--- src/rtl/mem_bus_arbiter_pkg.sv ---
//------------------------------------------------------------------------------
// mem_bus_arbiter_pkg : shared states, port indices and helpers for the arbiter
// Revision: 1.0
//------------------------------------------------------------------------------
`default_nettype none

package mem_bus_arbiter_pkg;

   localparam int unsigned WORD_SIZE_DEF = 16;

   typedef enum logic [1:0] {
      S_IDLE = 2'd0,
      S_ACC  = 2'd1,
      S_DONE = 2'd2
   } state_e;

   // Port indices double as the owner register encoding.
   localparam logic P_CPU = 1'b0;
   localparam logic P_DMA = 1'b1;

   function automatic logic [1:0] port_onehot(input logic owner);
      return owner ? 2'b10 : 2'b01;
   endfunction

endpackage

`default_nettype wire

--- src/rtl/mem_bus_arbiter.sv ---
//------------------------------------------------------------------------------
// mem_bus_arbiter : two-port (CPU/DMA) memory arbiter with CPU priority,
//                   DMA starvation limit and programmable wait states
// Revision: 1.0
//------------------------------------------------------------------------------
`default_nettype none

module mem_bus_arbiter
   import mem_bus_arbiter_pkg::*;
#(
   parameter int unsigned WORD_SIZE    = WORD_SIZE_DEF,
   parameter int unsigned WAIT_STATES  = 1,
   parameter int unsigned STARVE_LIMIT = 3
) (
   input  logic                 clk_i,
   input  logic                 rst_ni,
   input  logic [1:0]           req_i,
   input  logic [1:0]           we_i,
   input  logic [WORD_SIZE-1:0] addr0_i,
   input  logic [WORD_SIZE-1:0] addr1_i,
   input  logic [WORD_SIZE-1:0] wdata0_i,
   input  logic [WORD_SIZE-1:0] wdata1_i,
   output logic [1:0]           gnt_o,
   output logic [1:0]           ack_o,
   output logic [WORD_SIZE-1:0] rdata_o,
   output logic                 busy_o,
   output logic                 mem_en_o,
   output logic                 mem_write_o,
   output logic [WORD_SIZE-1:0] mem_addr_o,
   output logic [WORD_SIZE-1:0] mem_wdata_o,
   input  logic [WORD_SIZE-1:0] mem_rdata_i
);

   localparam int unsigned WAIT_W   = (WAIT_STATES > 0) ? $clog2(WAIT_STATES + 1) : 1;
   localparam int unsigned STARVE_W = $clog2(STARVE_LIMIT + 1);
   localparam logic [WAIT_W-1:0]   WAIT_INIT  = WAIT_W'(WAIT_STATES);
   localparam logic [STARVE_W-1:0] STARVE_MAX = STARVE_W'(STARVE_LIMIT);

   state_e                state_q,  state_d;
   logic                  owner_q,  owner_d;
   logic                  we_q,     we_d;
   logic [WORD_SIZE-1:0]  addr_q,   addr_d;
   logic [WORD_SIZE-1:0]  wdata_q,  wdata_d;
   logic [WORD_SIZE-1:0]  rdata_q,  rdata_d;
   logic [WAIT_W-1:0]     wait_q,   wait_d;
   logic [STARVE_W-1:0]   starve_q, starve_d;
   logic                  pick_dma;

   // DMA wins when it is alone, or when the CPU has starved it long enough.
   assign pick_dma = req_i[P_DMA] && (!req_i[P_CPU] || (starve_q == STARVE_MAX));

   always_comb begin
      state_d  = state_q;
      owner_d  = owner_q;
      we_d     = we_q;
      addr_d   = addr_q;
      wdata_d  = wdata_q;
      rdata_d  = rdata_q;
      wait_d   = wait_q;
      starve_d = starve_q;

      case (state_q)
         S_IDLE: begin
            if (req_i != 2'b00) begin
               owner_d = pick_dma ? P_DMA : P_CPU;
               we_d    = pick_dma ? we_i[P_DMA] : we_i[P_CPU];
               addr_d  = pick_dma ? addr1_i : addr0_i;
               wdata_d = pick_dma ? wdata1_i : wdata0_i;
               wait_d  = WAIT_INIT;
               state_d = S_ACC;
               if (pick_dma || !req_i[P_DMA]) begin
                  starve_d = '0;
               end else if (starve_q != STARVE_MAX) begin
                  starve_d = starve_q + STARVE_W'(1);
               end
            end
         end
         S_ACC: begin
            if (wait_q == '0) begin
               if (!we_q) begin
                  rdata_d = mem_rdata_i;
               end
               state_d = S_DONE;
            end else begin
               wait_d = wait_q - WAIT_W'(1);
            end
         end
         S_DONE: begin
            state_d = S_IDLE;
         end
         default: begin
            state_d = S_IDLE;
         end
      endcase
   end

   always_ff @(posedge clk_i or negedge rst_ni) begin
      if (!rst_ni) begin
         state_q  <= S_IDLE;
         owner_q  <= P_CPU;
         we_q     <= 1'b0;
         addr_q   <= '0;
         wdata_q  <= '0;
         rdata_q  <= '0;
         wait_q   <= '0;
         starve_q <= '0;
      end else begin
         state_q  <= state_d;
         owner_q  <= owner_d;
         we_q     <= we_d;
         addr_q   <= addr_d;
         wdata_q  <= wdata_d;
         rdata_q  <= rdata_d;
         wait_q   <= wait_d;
         starve_q <= starve_d;
      end
   end

   // Outputs decode straight from registered state so reset clears them at once.
   assign busy_o      = (state_q != S_IDLE);
   assign mem_en_o    = (state_q == S_ACC);
   assign mem_write_o = mem_en_o && we_q;
   assign gnt_o       = ((state_q == S_ACC) || (state_q == S_DONE)) ? port_onehot(owner_q) : 2'b00;
   assign ack_o       = (state_q == S_DONE) ? port_onehot(owner_q) : 2'b00;
   assign mem_addr_o  = addr_q;
   assign mem_wdata_o = wdata_q;
   assign rdata_o     = rdata_q;

endmodule

`default_nettype wire

--- config.mk ---
export PLATFORM = ihp-sg13g2
export DESIGN_NAME = mem_bus_arbiter
export DESIGN_NICKNAME = d
export VERILOG_FILES = /design/src/rtl/mem_bus_arbiter_pkg.sv /design/src/rtl/mem_bus_arbiter.sv
export SDC_FILE = /design/constraint.sdc
export NUM_CORES = 1
export LEC_CHECK = 0
export BUFFER_PORTS_ARGS = -buffer_cell sg13g2_buf_2
export CELL_PAD_IN_SITES_DETAIL_PLACEMENT = 1
export CELL_PAD_IN_SITES_GLOBAL_PLACEMENT = 1
export CORE_UTILIZATION = 35
export DETAILED_ROUTE_END_ITERATION = 8
export PLACE_DENSITY_LB_ADDON = 0.1
export SKIP_CTS_REPAIR_TIMING = 1
export SLEW_MARGIN = 25
export SYNTH_ARGS = -nofsm -noshare
export SYNTH_HDL_FRONTEND = slang
export SYNTH_SLANG_ARGS = --single-unit
--- constraint.sdc ---
create_clock -name clk_i -period 2.6 [get_ports clk_i]
set_clock_uncertainty 0.2 [all_clocks]
set_input_delay 0.52 -clock clk_i [delete_from_list [all_inputs] [get_ports clk_i]]
set_output_delay 0.52 -clock clk_i [all_outputs]
set_load 0.005 [all_outputs]
==> results by group, run 1 <==
Die
  • Die area: ~0.023 mm²
  • Chip Width: ~150 µm
  • N_taps: 0
  • Starting Density: 35.8%
  • Core area: roughly 0.013 mm²
  • Die Ht: about 150 µm
  • Row count: 30
  • I/O Pins: between 100 and 150

Min path
  • Hold path cells: 1
  • Hold Path Sink: state_q[1]
  • Hold Crit Start: wait_q
  • Min-delay worst type: flop to flop

STA
  • Slew @ Worst Pin: between 0.2 and 0.3 ns
  • Slew Limit Fails: 0
  • Setup violators final: 0
  • RSZ-0062 raised after global routing: no
  • PnR worst setup slack: 0.928 ns
  • Minimum clock period: around 1.7 ns
  • Achievable Freq: about 600 MHz
  • Fin crit share: approximately 64%
  • Final hold vios: 0
  • Relative slew slack: slightly below 90%
  • Max-fanout violation count: 0
  • Setup TNS: 0 ns

Cells and area
  • Area of the multi-input gates: between 0.0015 and 0.002 mm²
  • FF/Latch Area: ~0.0027 mm²
  • Commonest non-fill, non-tap cell in the layout: buf_2
  • Nets: roughly 430
  • Diode count: 0
  • Area grow syn2layout: 29.2%
  • Most frequent cells in the layout: 140 x buf_2, 76 x mux2_1, 55 x dfrbpq_1
  • Share of the core filled with cells: between 40% and 50%
  • Fraction of layout cells with a size suffix above 1: a little under half
  • # fillers: approximately 860

Global routing
  • Vias in the first global route: 2,150
  • Largest net degree at the start of global routing: 9
  • First-pass GRT wire length: 15,000 µm
  • Global Route Usage Sum: under 10%
  • Grt total ovfl: 0
  • Initial antenna violation count: 0

Setup path
  • R2R Path Start: starve_q[1]
  • Worst EP arrival: around 1.6 ns
  • Reg2Reg Depth: 6
  • Startpoint types: input port
  • Critical path type: input port to flop
  • Critical-path maximum fanout: 8
  • RR Endpoint: mem_addr_o[5]
  • Crit. End Element: flop
  • R2r setup slk: a little over 1 ns
  • Worst Path Required: around 2.5 ns

Synth
  • Cells after Synth: 178
  • Post-Syn Area per Cell: between 20 and 30 µm²
  • Synth warnings: 1
  • Sequential area share after synthesis: between 50 and 60%
  • Yosys reg bits: 55
  • Synth Cell Area: approximately 0.0047 mm²
  • Yosys cell types: 20
  • Synthesized Nets: ~260

Clocking
  • CTS tree: built
  • Clock latency on the worst-skew pair: roughly 0.23 ns
  • Clock sink count: 55
  • CTS Buf Count: 9
  • Clock-pin slew on the worst setup and hold paths: roughly 0.050 ns
  • # H-tree levels: 3
  • Root buffer selected by CTS: buf_4
  • Max Buffers Root-to-Sink: 2

Placement
  • GPL Wtd Cong: around 0.57
  • PortBufs: between 100 and 150
  • Hpwl dp: just under 9000 µm
  • Place WS: roughly 0.67 ns

Detailed routing
  • Starting DRT DRC Count: 37
  • Drt first pass iters: 4
  • DRC violations left: 0
  • Vias: between 1,500 and 2,000
  • DRT antenna net count: 0
  • Via density: roughly 5.4
  • Routed len/inst: ~31 µm
  • Routed wire length: ~10,000 µm

Status
  • Status: finished clean

Power
  • Peak VDD IR: around 5.8 mV
  • P_leak: between 400 and 500 nW
  • Pwr/cell area: 534 mW/mm²

Flow run
  • Number of max-cap violations: 0
## area by class of cell
cell class / instances / area share (%)
clock inverters: 1 / 0.0904
clock buffers: 9 / 2.17
multi-input cells: 109 / 29.1
inverters: 5 / 0.452
flip-flops and latches: 55 / 44.7
repair buffers: 160 / 23.5
## critical path, stage by stage
cell and delay (ns):
buf_2 0.06, inv_1 0.04, a21oi_2 0.23, buf_1 0.16
buf_1 0.24, mux2_1 0.22, mux2_1 0.12
## logic make-up (layout without fill, tap and decap cells)
group	after synthesis	after routing	share of synthesized area, %
AO/OA/AOI/OAI	11	11	2.34
flip-flops	55	55	57.8
multiplexers	82	82	32.2
AND/OR/NAND/NOR	16	16	3.08
buffers and inverters	14	175	4.63
## stage by stage
step	hold WS, ns	total power, mW	cell area [µm²]	std cells
floorplan	0.0703	2.51	4660	178
global placement	0.0943	2.94	5890	329
detailed placement	0.0895	2.96	5890	329
CTS	0.104	3.26	6020	339
global route	0.131	3.40	6020	339
finish	0.104	3.22	6020	339
## report_power, final
part | internal [mW] | switching, mW
sequential | 1.73 | 0.142
clock | 0.129 | 0.173
combinational | 0.655 | 0.385
total | 2.52 | 0.699
## cell usage after synthesis
cell type,number,area share (%)
a21oi_2,1,0.31
nand2_1,3,0.47
and2_1,1,0.19
o21ai_1,6,1.2
buf_8,7,3.5
or2_2,1,0.23
nand2b_1,1,0.19
nor3_1,1,0.19
buf_2,1,0.19
a21o_1,1,0.27
mux2_2,6,2.6
nor2_1,6,0.93
inv_1,5,0.58
buf_4,1,0.31
a21oi_1,3,0.58
dfrbpq_1,55,58
or2_1,1,0.19
nor3_2,1,0.35
nand2b_2,1,0.31
mux2_1,76,30
## sequential cells by signal, summed over array words and instances (netlist names)
name and count:
starve_q 2, owner_q 1, mem_addr_o 16, rdata_o 16, we_q 1, wait_q 1
mem_wdata_o 16, state_q 2
## metal layers
layer	up-vias	share of wire [%]	wire (µm)	track usage (%)
Metal5	-	0	0	0
Metal3	0	48	5070	10.5
Metal2	826	52	5410	14.5
Metal1	999	-	-	-
Metal4	0	0	0	0
## worst max path at each step
stage	depth (start not counted)	from	slack [ns]	to
after floorplan	5	req_i[1]	1.15	we_q
after global placement	7	req_i[1]	0.74	mem_addr_o[9]
after detailed placement	7	req_i[1]	0.67	mem_addr_o[5]
after CTS	7	req_i[1]	0.92	mem_addr_o[5]
after global routing	7	req_i[1]	0.83	mem_addr_o[5]
final	7	req_i[1]	0.93	mem_addr_o[5]
Power figures use the tool's default switching activity.
==> run 2, diff against run 1 <==
- clock period: 2.6 -> 1.7 ns (I/O delays scaled with it)
==> run 2 against run 1 <==
  * Sequential share of layout area fell by 0.78 points
  * Setup slack got worse by 0.65 ns
  * Design area rose by 1.8%
  * Clock power rose by 53%
  * Critical path depth fell by 3
  * Power rose by 55%
  * Combinational power rose by 60%
  * Sequential power rose by 53%
  * Count of clock-buffer cells in the layout did not move
  * Register-to-register slack got worse by 0.70 ns
  * Final cell count rose by 2.1%
  * Wire length rose by 3.4%
  * Largest power group unchanged
==> results by group, run 2 (synthesis results as in run 1) <==
Global routing
  • Grt total ovfl: 0
  • First-pass GRT wire length: roughly 16,000 µm
  • Largest net degree at the start of global routing: 9
  • Vias in the first global route: about 2,200
  • Initial antenna violation count: 0
  • Global Route Usage Sum: approximately 6.5%

STA
  • WHS: around 0.089 ns
  • PnR worst setup slack: between 0.2 and 0.3 ns
  • Slew @ Worst Pin: ~0.37 ns
  • Minimum clock period: approximately 1.4 ns
  • Slew Limit Fails: 0
  • Max-fanout violation count: 0
  • Fin crit share: 83.6%
  • RSZ-0062 raised after global routing: no
  • Relative slew slack: a little under nine tenths
  • Setup violators final: 0
  • Setup TNS: 0 ns
  • Final hold vios: 0
  • Achievable Freq: about 700 MHz

Clocking
  • Max Buffers Root-to-Sink: 2
  • Clock latency on the worst-skew pair: ~0.24 ns
  • Root buffer selected by CTS: buf_4
  • Clock-pin slew on the worst setup and hold paths: approximately 0.050 ns
  • CTS Buf Count: 9
  • CTS tree: built
  • Clock sink count: 55
  • # H-tree levels: 3

Die
  • N_taps: 0
  • Die Ht: about 150 µm
  • Starting Density: a little over a third
  • Die area: 0.0226 mm²
  • Core area: roughly 0.013 mm²
  • Row count: 30
  • I/O Pins: between 100 and 150
  • Chip Width: ~150 µm

Power
  • Net switching power: about 1.1 mW
  • Clock share of power: roughly a tenth
  • Pwr/cell area: about 810 mW/mm²
  • Seq pwr share: 57.5%
  • Logic pwr share: between 30% and 40%
  • P_leak: around 440 nW
  • Peak VDD IR: 9.01 mV
  • Switching Fraction: a little over a fifth
  • Total power: around 5 mW
  • Int Power: 3.90 mW

Placement
  • Cell total after placement: roughly 340
  • Place WS: a little under 0.2 ns
  • Hpwl dp: about 9000 µm
  • Placed Area: between 0.005 and 0.006 mm²
  • GPL Wtd Cong: 0.577
  • PortBufs: 140

Cells and area
  • Nets: 433
  • Diode count: 0
  • Share of the core filled with cells: 47.1%
  • # fillers: roughly 850
  • Fin cells: approximately 350
  • Area grow syn2layout: 31.5%
  • Cell area after layout: around 0.0061 mm²
  • FF/Latch Area: 0.00269 mm²
  • Area of the multi-input gates: 0.00175 mm²
  • Most frequent cells in the layout: 146 x buf_2, 76 x mux2_1, 55 x dfrbpq_1
  • Fraction of layout cells with a size suffix above 1: roughly half
  • Commonest non-fill, non-tap cell in the layout: buf_2

Setup path
  • Launch point of the critical path: state_q[1]
  • Crit. End Element: primary output
  • R2R Path Start: state_q[1]
  • Critical path type: flop to primary output
  • Worst Path Required: 1.16 ns
  • Worst EP arrival: around 0.88 ns
  • Crit path largest cell delay: about 0.21 ns
  • Crit-path slowest cell: dfrbpq_1
  • Delay-heaviest family, CP: simple AND/OR/NAND/NOR gates
  • Crit-path cells: nand2b_2, inv_1, and2_1, buf_2
  • Startpoint types: flop
  • Worst Path Buf+Inv: 2
  • Critical-path maximum fanout: 6

Detailed routing
  • DRT antenna net count: 0
  • Via density: roughly 5.4
  • DRC violations left: 0
  • Vias: approximately 1,900
  • Routed wire length: around 11,000 µm
  • Starting DRT DRC Count: 83
  • Drt first pass iters: 4
  • Metal4 WL: 18 µm
  • Routed len/inst: ~31 µm
  • Metal2 Wirelength: roughly 5700 µm
  • DR WL Metal3: 5120 µm

Min path
  • Min-delay worst type: input port to flop
  • Hold Crit Start: mem_rdata_i[6]

Flow run
  • Number of max-cap violations: 0

Status
  • Status: finished clean
## run 2: cell types whose count changed in the layout (fill, tap and decap cells not counted)
| cell | delta |
|---|---|
| buf_2 | +6 |
| buf_1 | -4 |
| buf_4 | +4 |
| buf_8 | +1 |
## run 2: power groups by stage
stage / Sequential, mW / Combinational, mW / Clock, mW
6_report: 2.87 / 1.66 / 0.463
4_1_cts: 2.89 / 1.70 / 0.483
2_1_floorplan: 2.87 / 0.975 / 0
3_3_place_gp: 2.90 / 1.67 / 0
3_5_place_dp: 2.91 / 1.69 / 0
5_1_grt: 2.93 / 1.81 / 0.523
## run 2: worst paths after layout
kind | end | slack (ns) | cells after the start
max | mem_write_o | 0.28 | 4
min | rdata_o[6] | 0.09 | 2
max reg2reg | rdata_o[3] | 0.31 | 4
min reg2reg | state_q[1] | 0.11 | 1
max in group asynchronous | mem_addr_o[9] | 0.82 | 3
min in group asynchronous | mem_addr_o[13] | 0.14 | 1
## run 2: cell type report
type                    instances  area share, %
clock buffers                   9           2.13
clock inverters                 1         0.0888
inverters                       5          0.444
multi-input cells             109           28.6
flip-flops and latches         55           43.9
repair buffers                167           24.8
## run 2: routing by layer
metal	global-route usage (%)	share of wire (%)
Metal2	16.1	53
Metal3	10.5	47
Metal4	0	0.17
Metal5	0	0
==> run 3, diff against run 2 <==
- CORE_UTILIZATION: 35 -> 34
- clock period: 1.7 -> 1.3 ns (I/O delays scaled with it)
==> run 3 against run 2 <==
  * Flip-flop and latch count did not move
  * Via count increased by 3.1%
  * Global-route usage is essentially flat
  * Critical path type unchanged
  * Sequential power grew 31%
  * Hold slack lost 0.065 ns
  * Design area grew 5.0%
==> results by group, run 3 (synthesis results as in run 1) <==
Status
  • Status: finished clean

Cells and area
  • Fin cells: between 300 and 400
  • Area grow syn2layout: 38.1%
  • Nets: approximately 440
  • Diode count: 0
  • Share of the core filled with cells: 48.7%
  • Most frequent cells in the layout: 145 x buf_2, 76 x mux2_1, 54 x dfrbpq_1
  • Fraction of layout cells with a size suffix above 1: around half
  • Commonest non-fill, non-tap cell in the layout: buf_2

Setup path
  • Crit-path slowest cell: dfrbpq_2
  • Worst Path Buf+Inv: 2
  • Crit-path cells: nand2b_2, inv_1, and2_1, buf_2
  • Critical-path maximum fanout: 4
  • Startpoint types: flop
  • Critical path type: flop to primary output
  • Worst Path Required: about 0.84 ns
  • Delay-heaviest family, CP: simple AND/OR/NAND/NOR gates
  • Crit path largest cell delay: 0.20 ns
  • Crit. End Element: primary output
  • Worst EP arrival: 0.79 ns

Clocking
  • Clock-pin slew on the worst setup and hold paths: about 0.060 ns
  • Clock latency on the worst-skew pair: approximately 0.24 ns
  • CTS tree: built
  • # H-tree levels: 3
  • Root buffer selected by CTS: buf_4
  • Max Buffers Root-to-Sink: 2
  • CTS Buf Count: 9
  • Clock sink count: 55

Global routing
  • Global Route Usage Sum: 6.55%
  • First-pass GRT wire length: between 15,000 and 20,000 µm
  • Largest net degree at the start of global routing: 9
  • Initial antenna violation count: 0
  • Grt total ovfl: 0
  • Vias in the first global route: 2,210

STA
  • Minimum clock period: roughly 1.2 ns
  • Achievable Freq: 801 MHz
  • WHS: between 0.02 and 0.025 ns
  • Relative slew slack: between 90% and 100%
  • Fin crit share: 96.0%
  • Setup TNS: 0 ns
  • RSZ-0062 raised after global routing: yes
  • Max-fanout violation count: 0
  • Final hold vios: 0
  • Setup violators final: 0
  • Slew @ Worst Pin: 0.213 ns
  • PnR worst setup slack: 0.0514 ns
  • Slew Limit Fails: 0

Placement
  • Cell total after placement: between 300 and 400
  • Hpwl dp: slightly above 9000 µm
  • GPL Wtd Cong: roughly 0.59
  • PortBufs: 140
  • Place WS: around 0.0036 ns

Die
  • N_taps: 0
  • Die Ht: about 150 µm
  • I/O Pins: approximately 140
  • Row count: 30
  • Chip Width: between 150 and 200 µm
  • Die area: between 0.02 and 0.025 mm²
  • Starting Density: 35.2%
  • Core area: 0.0132 mm²

Flow run
  • Number of max-cap violations: 0

Power
  • P_leak: roughly 440 nW
  • Peak VDD IR: 10.6 mV
  • Pwr/cell area: 1050 mW/mm²

Detailed routing
  • Via density: about 5.5
  • Drt first pass iters: 4
  • DR WL Metal3: 4920 µm
  • Routed wire length: around 11,000 µm
  • Metal2 Wirelength: between 6000 and 7000 µm
  • Metal4 WL: approximately 37 µm
  • DRC violations left: 0
  • Vias: 1,931
  • DRT antenna net count: 0
  • Routed len/inst: about 32 µm
  • Starting DRT DRC Count: 47

Min path
  • Min-delay worst type: input port to flop
## run 3: changes by cell type in the layout (fill, tap and decap cells not counted), sizes merged
cell | previous run | this run
buf | 176 | 180
dlygate4sd3 | 0 | 4
## run 3: final cells by class
class | count | area, µm²
Fill cell | 853 | 6790
Inverter | 5 | 27.2
Clock buffer | 9 | 131
Sequential cell | 55 | 2700
Clock inverter | 1 | 5.44
Timing Repair Buffer | 175 | 1810
Multi-Input combinational cell | 109 | 1770
## run 3: final timing paths
kind | start | endpoint | slack, ns | depth (start not counted)
worst max-delay path | state_q[1] | mem_write_o | 0.05 | 4
worst min-delay path | mem_rdata_i[13] | rdata_o[13] | 0.02 | 2
worst max register to register | starve_q[0] | mem_addr_o[7] | 0.07 | 6
worst min register to register | wait_q | state_q[1] | 0.11 | 1
max in group asynchronous | rst_ni | mem_addr_o[10] | 0.55 | 3
min in group asynchronous | rst_ni | mem_wdata_o[0] | 0.06 | 1
## run 3: power by group
group          internal, mW  total, mW  switching [mW]
registers              3.47       3.75           0.285
clock network         0.258      0.615           0.357
logic                  1.59       2.42           0.835
## run 3: stage by stage
stage / area (µm²) / total power [mW]
2_1_floorplan: 4660 / 5.03
4_1_cts: 6310 / 6.81
6_report: 6440 / 6.79
5_1_grt: 6440 / 7.18
3_5_place_dp: 6180 / 6.19
3_3_place_gp: 6180 / 6.15
## run 3: layer usage
layer	track usage, %	part of all wire, %	vias to the layer above
Metal5	0	0	-
Metal2	16.8	56	895
Metal3	10.2	44	10
Metal1	-	-	1026
Metal4	0	0.33	0
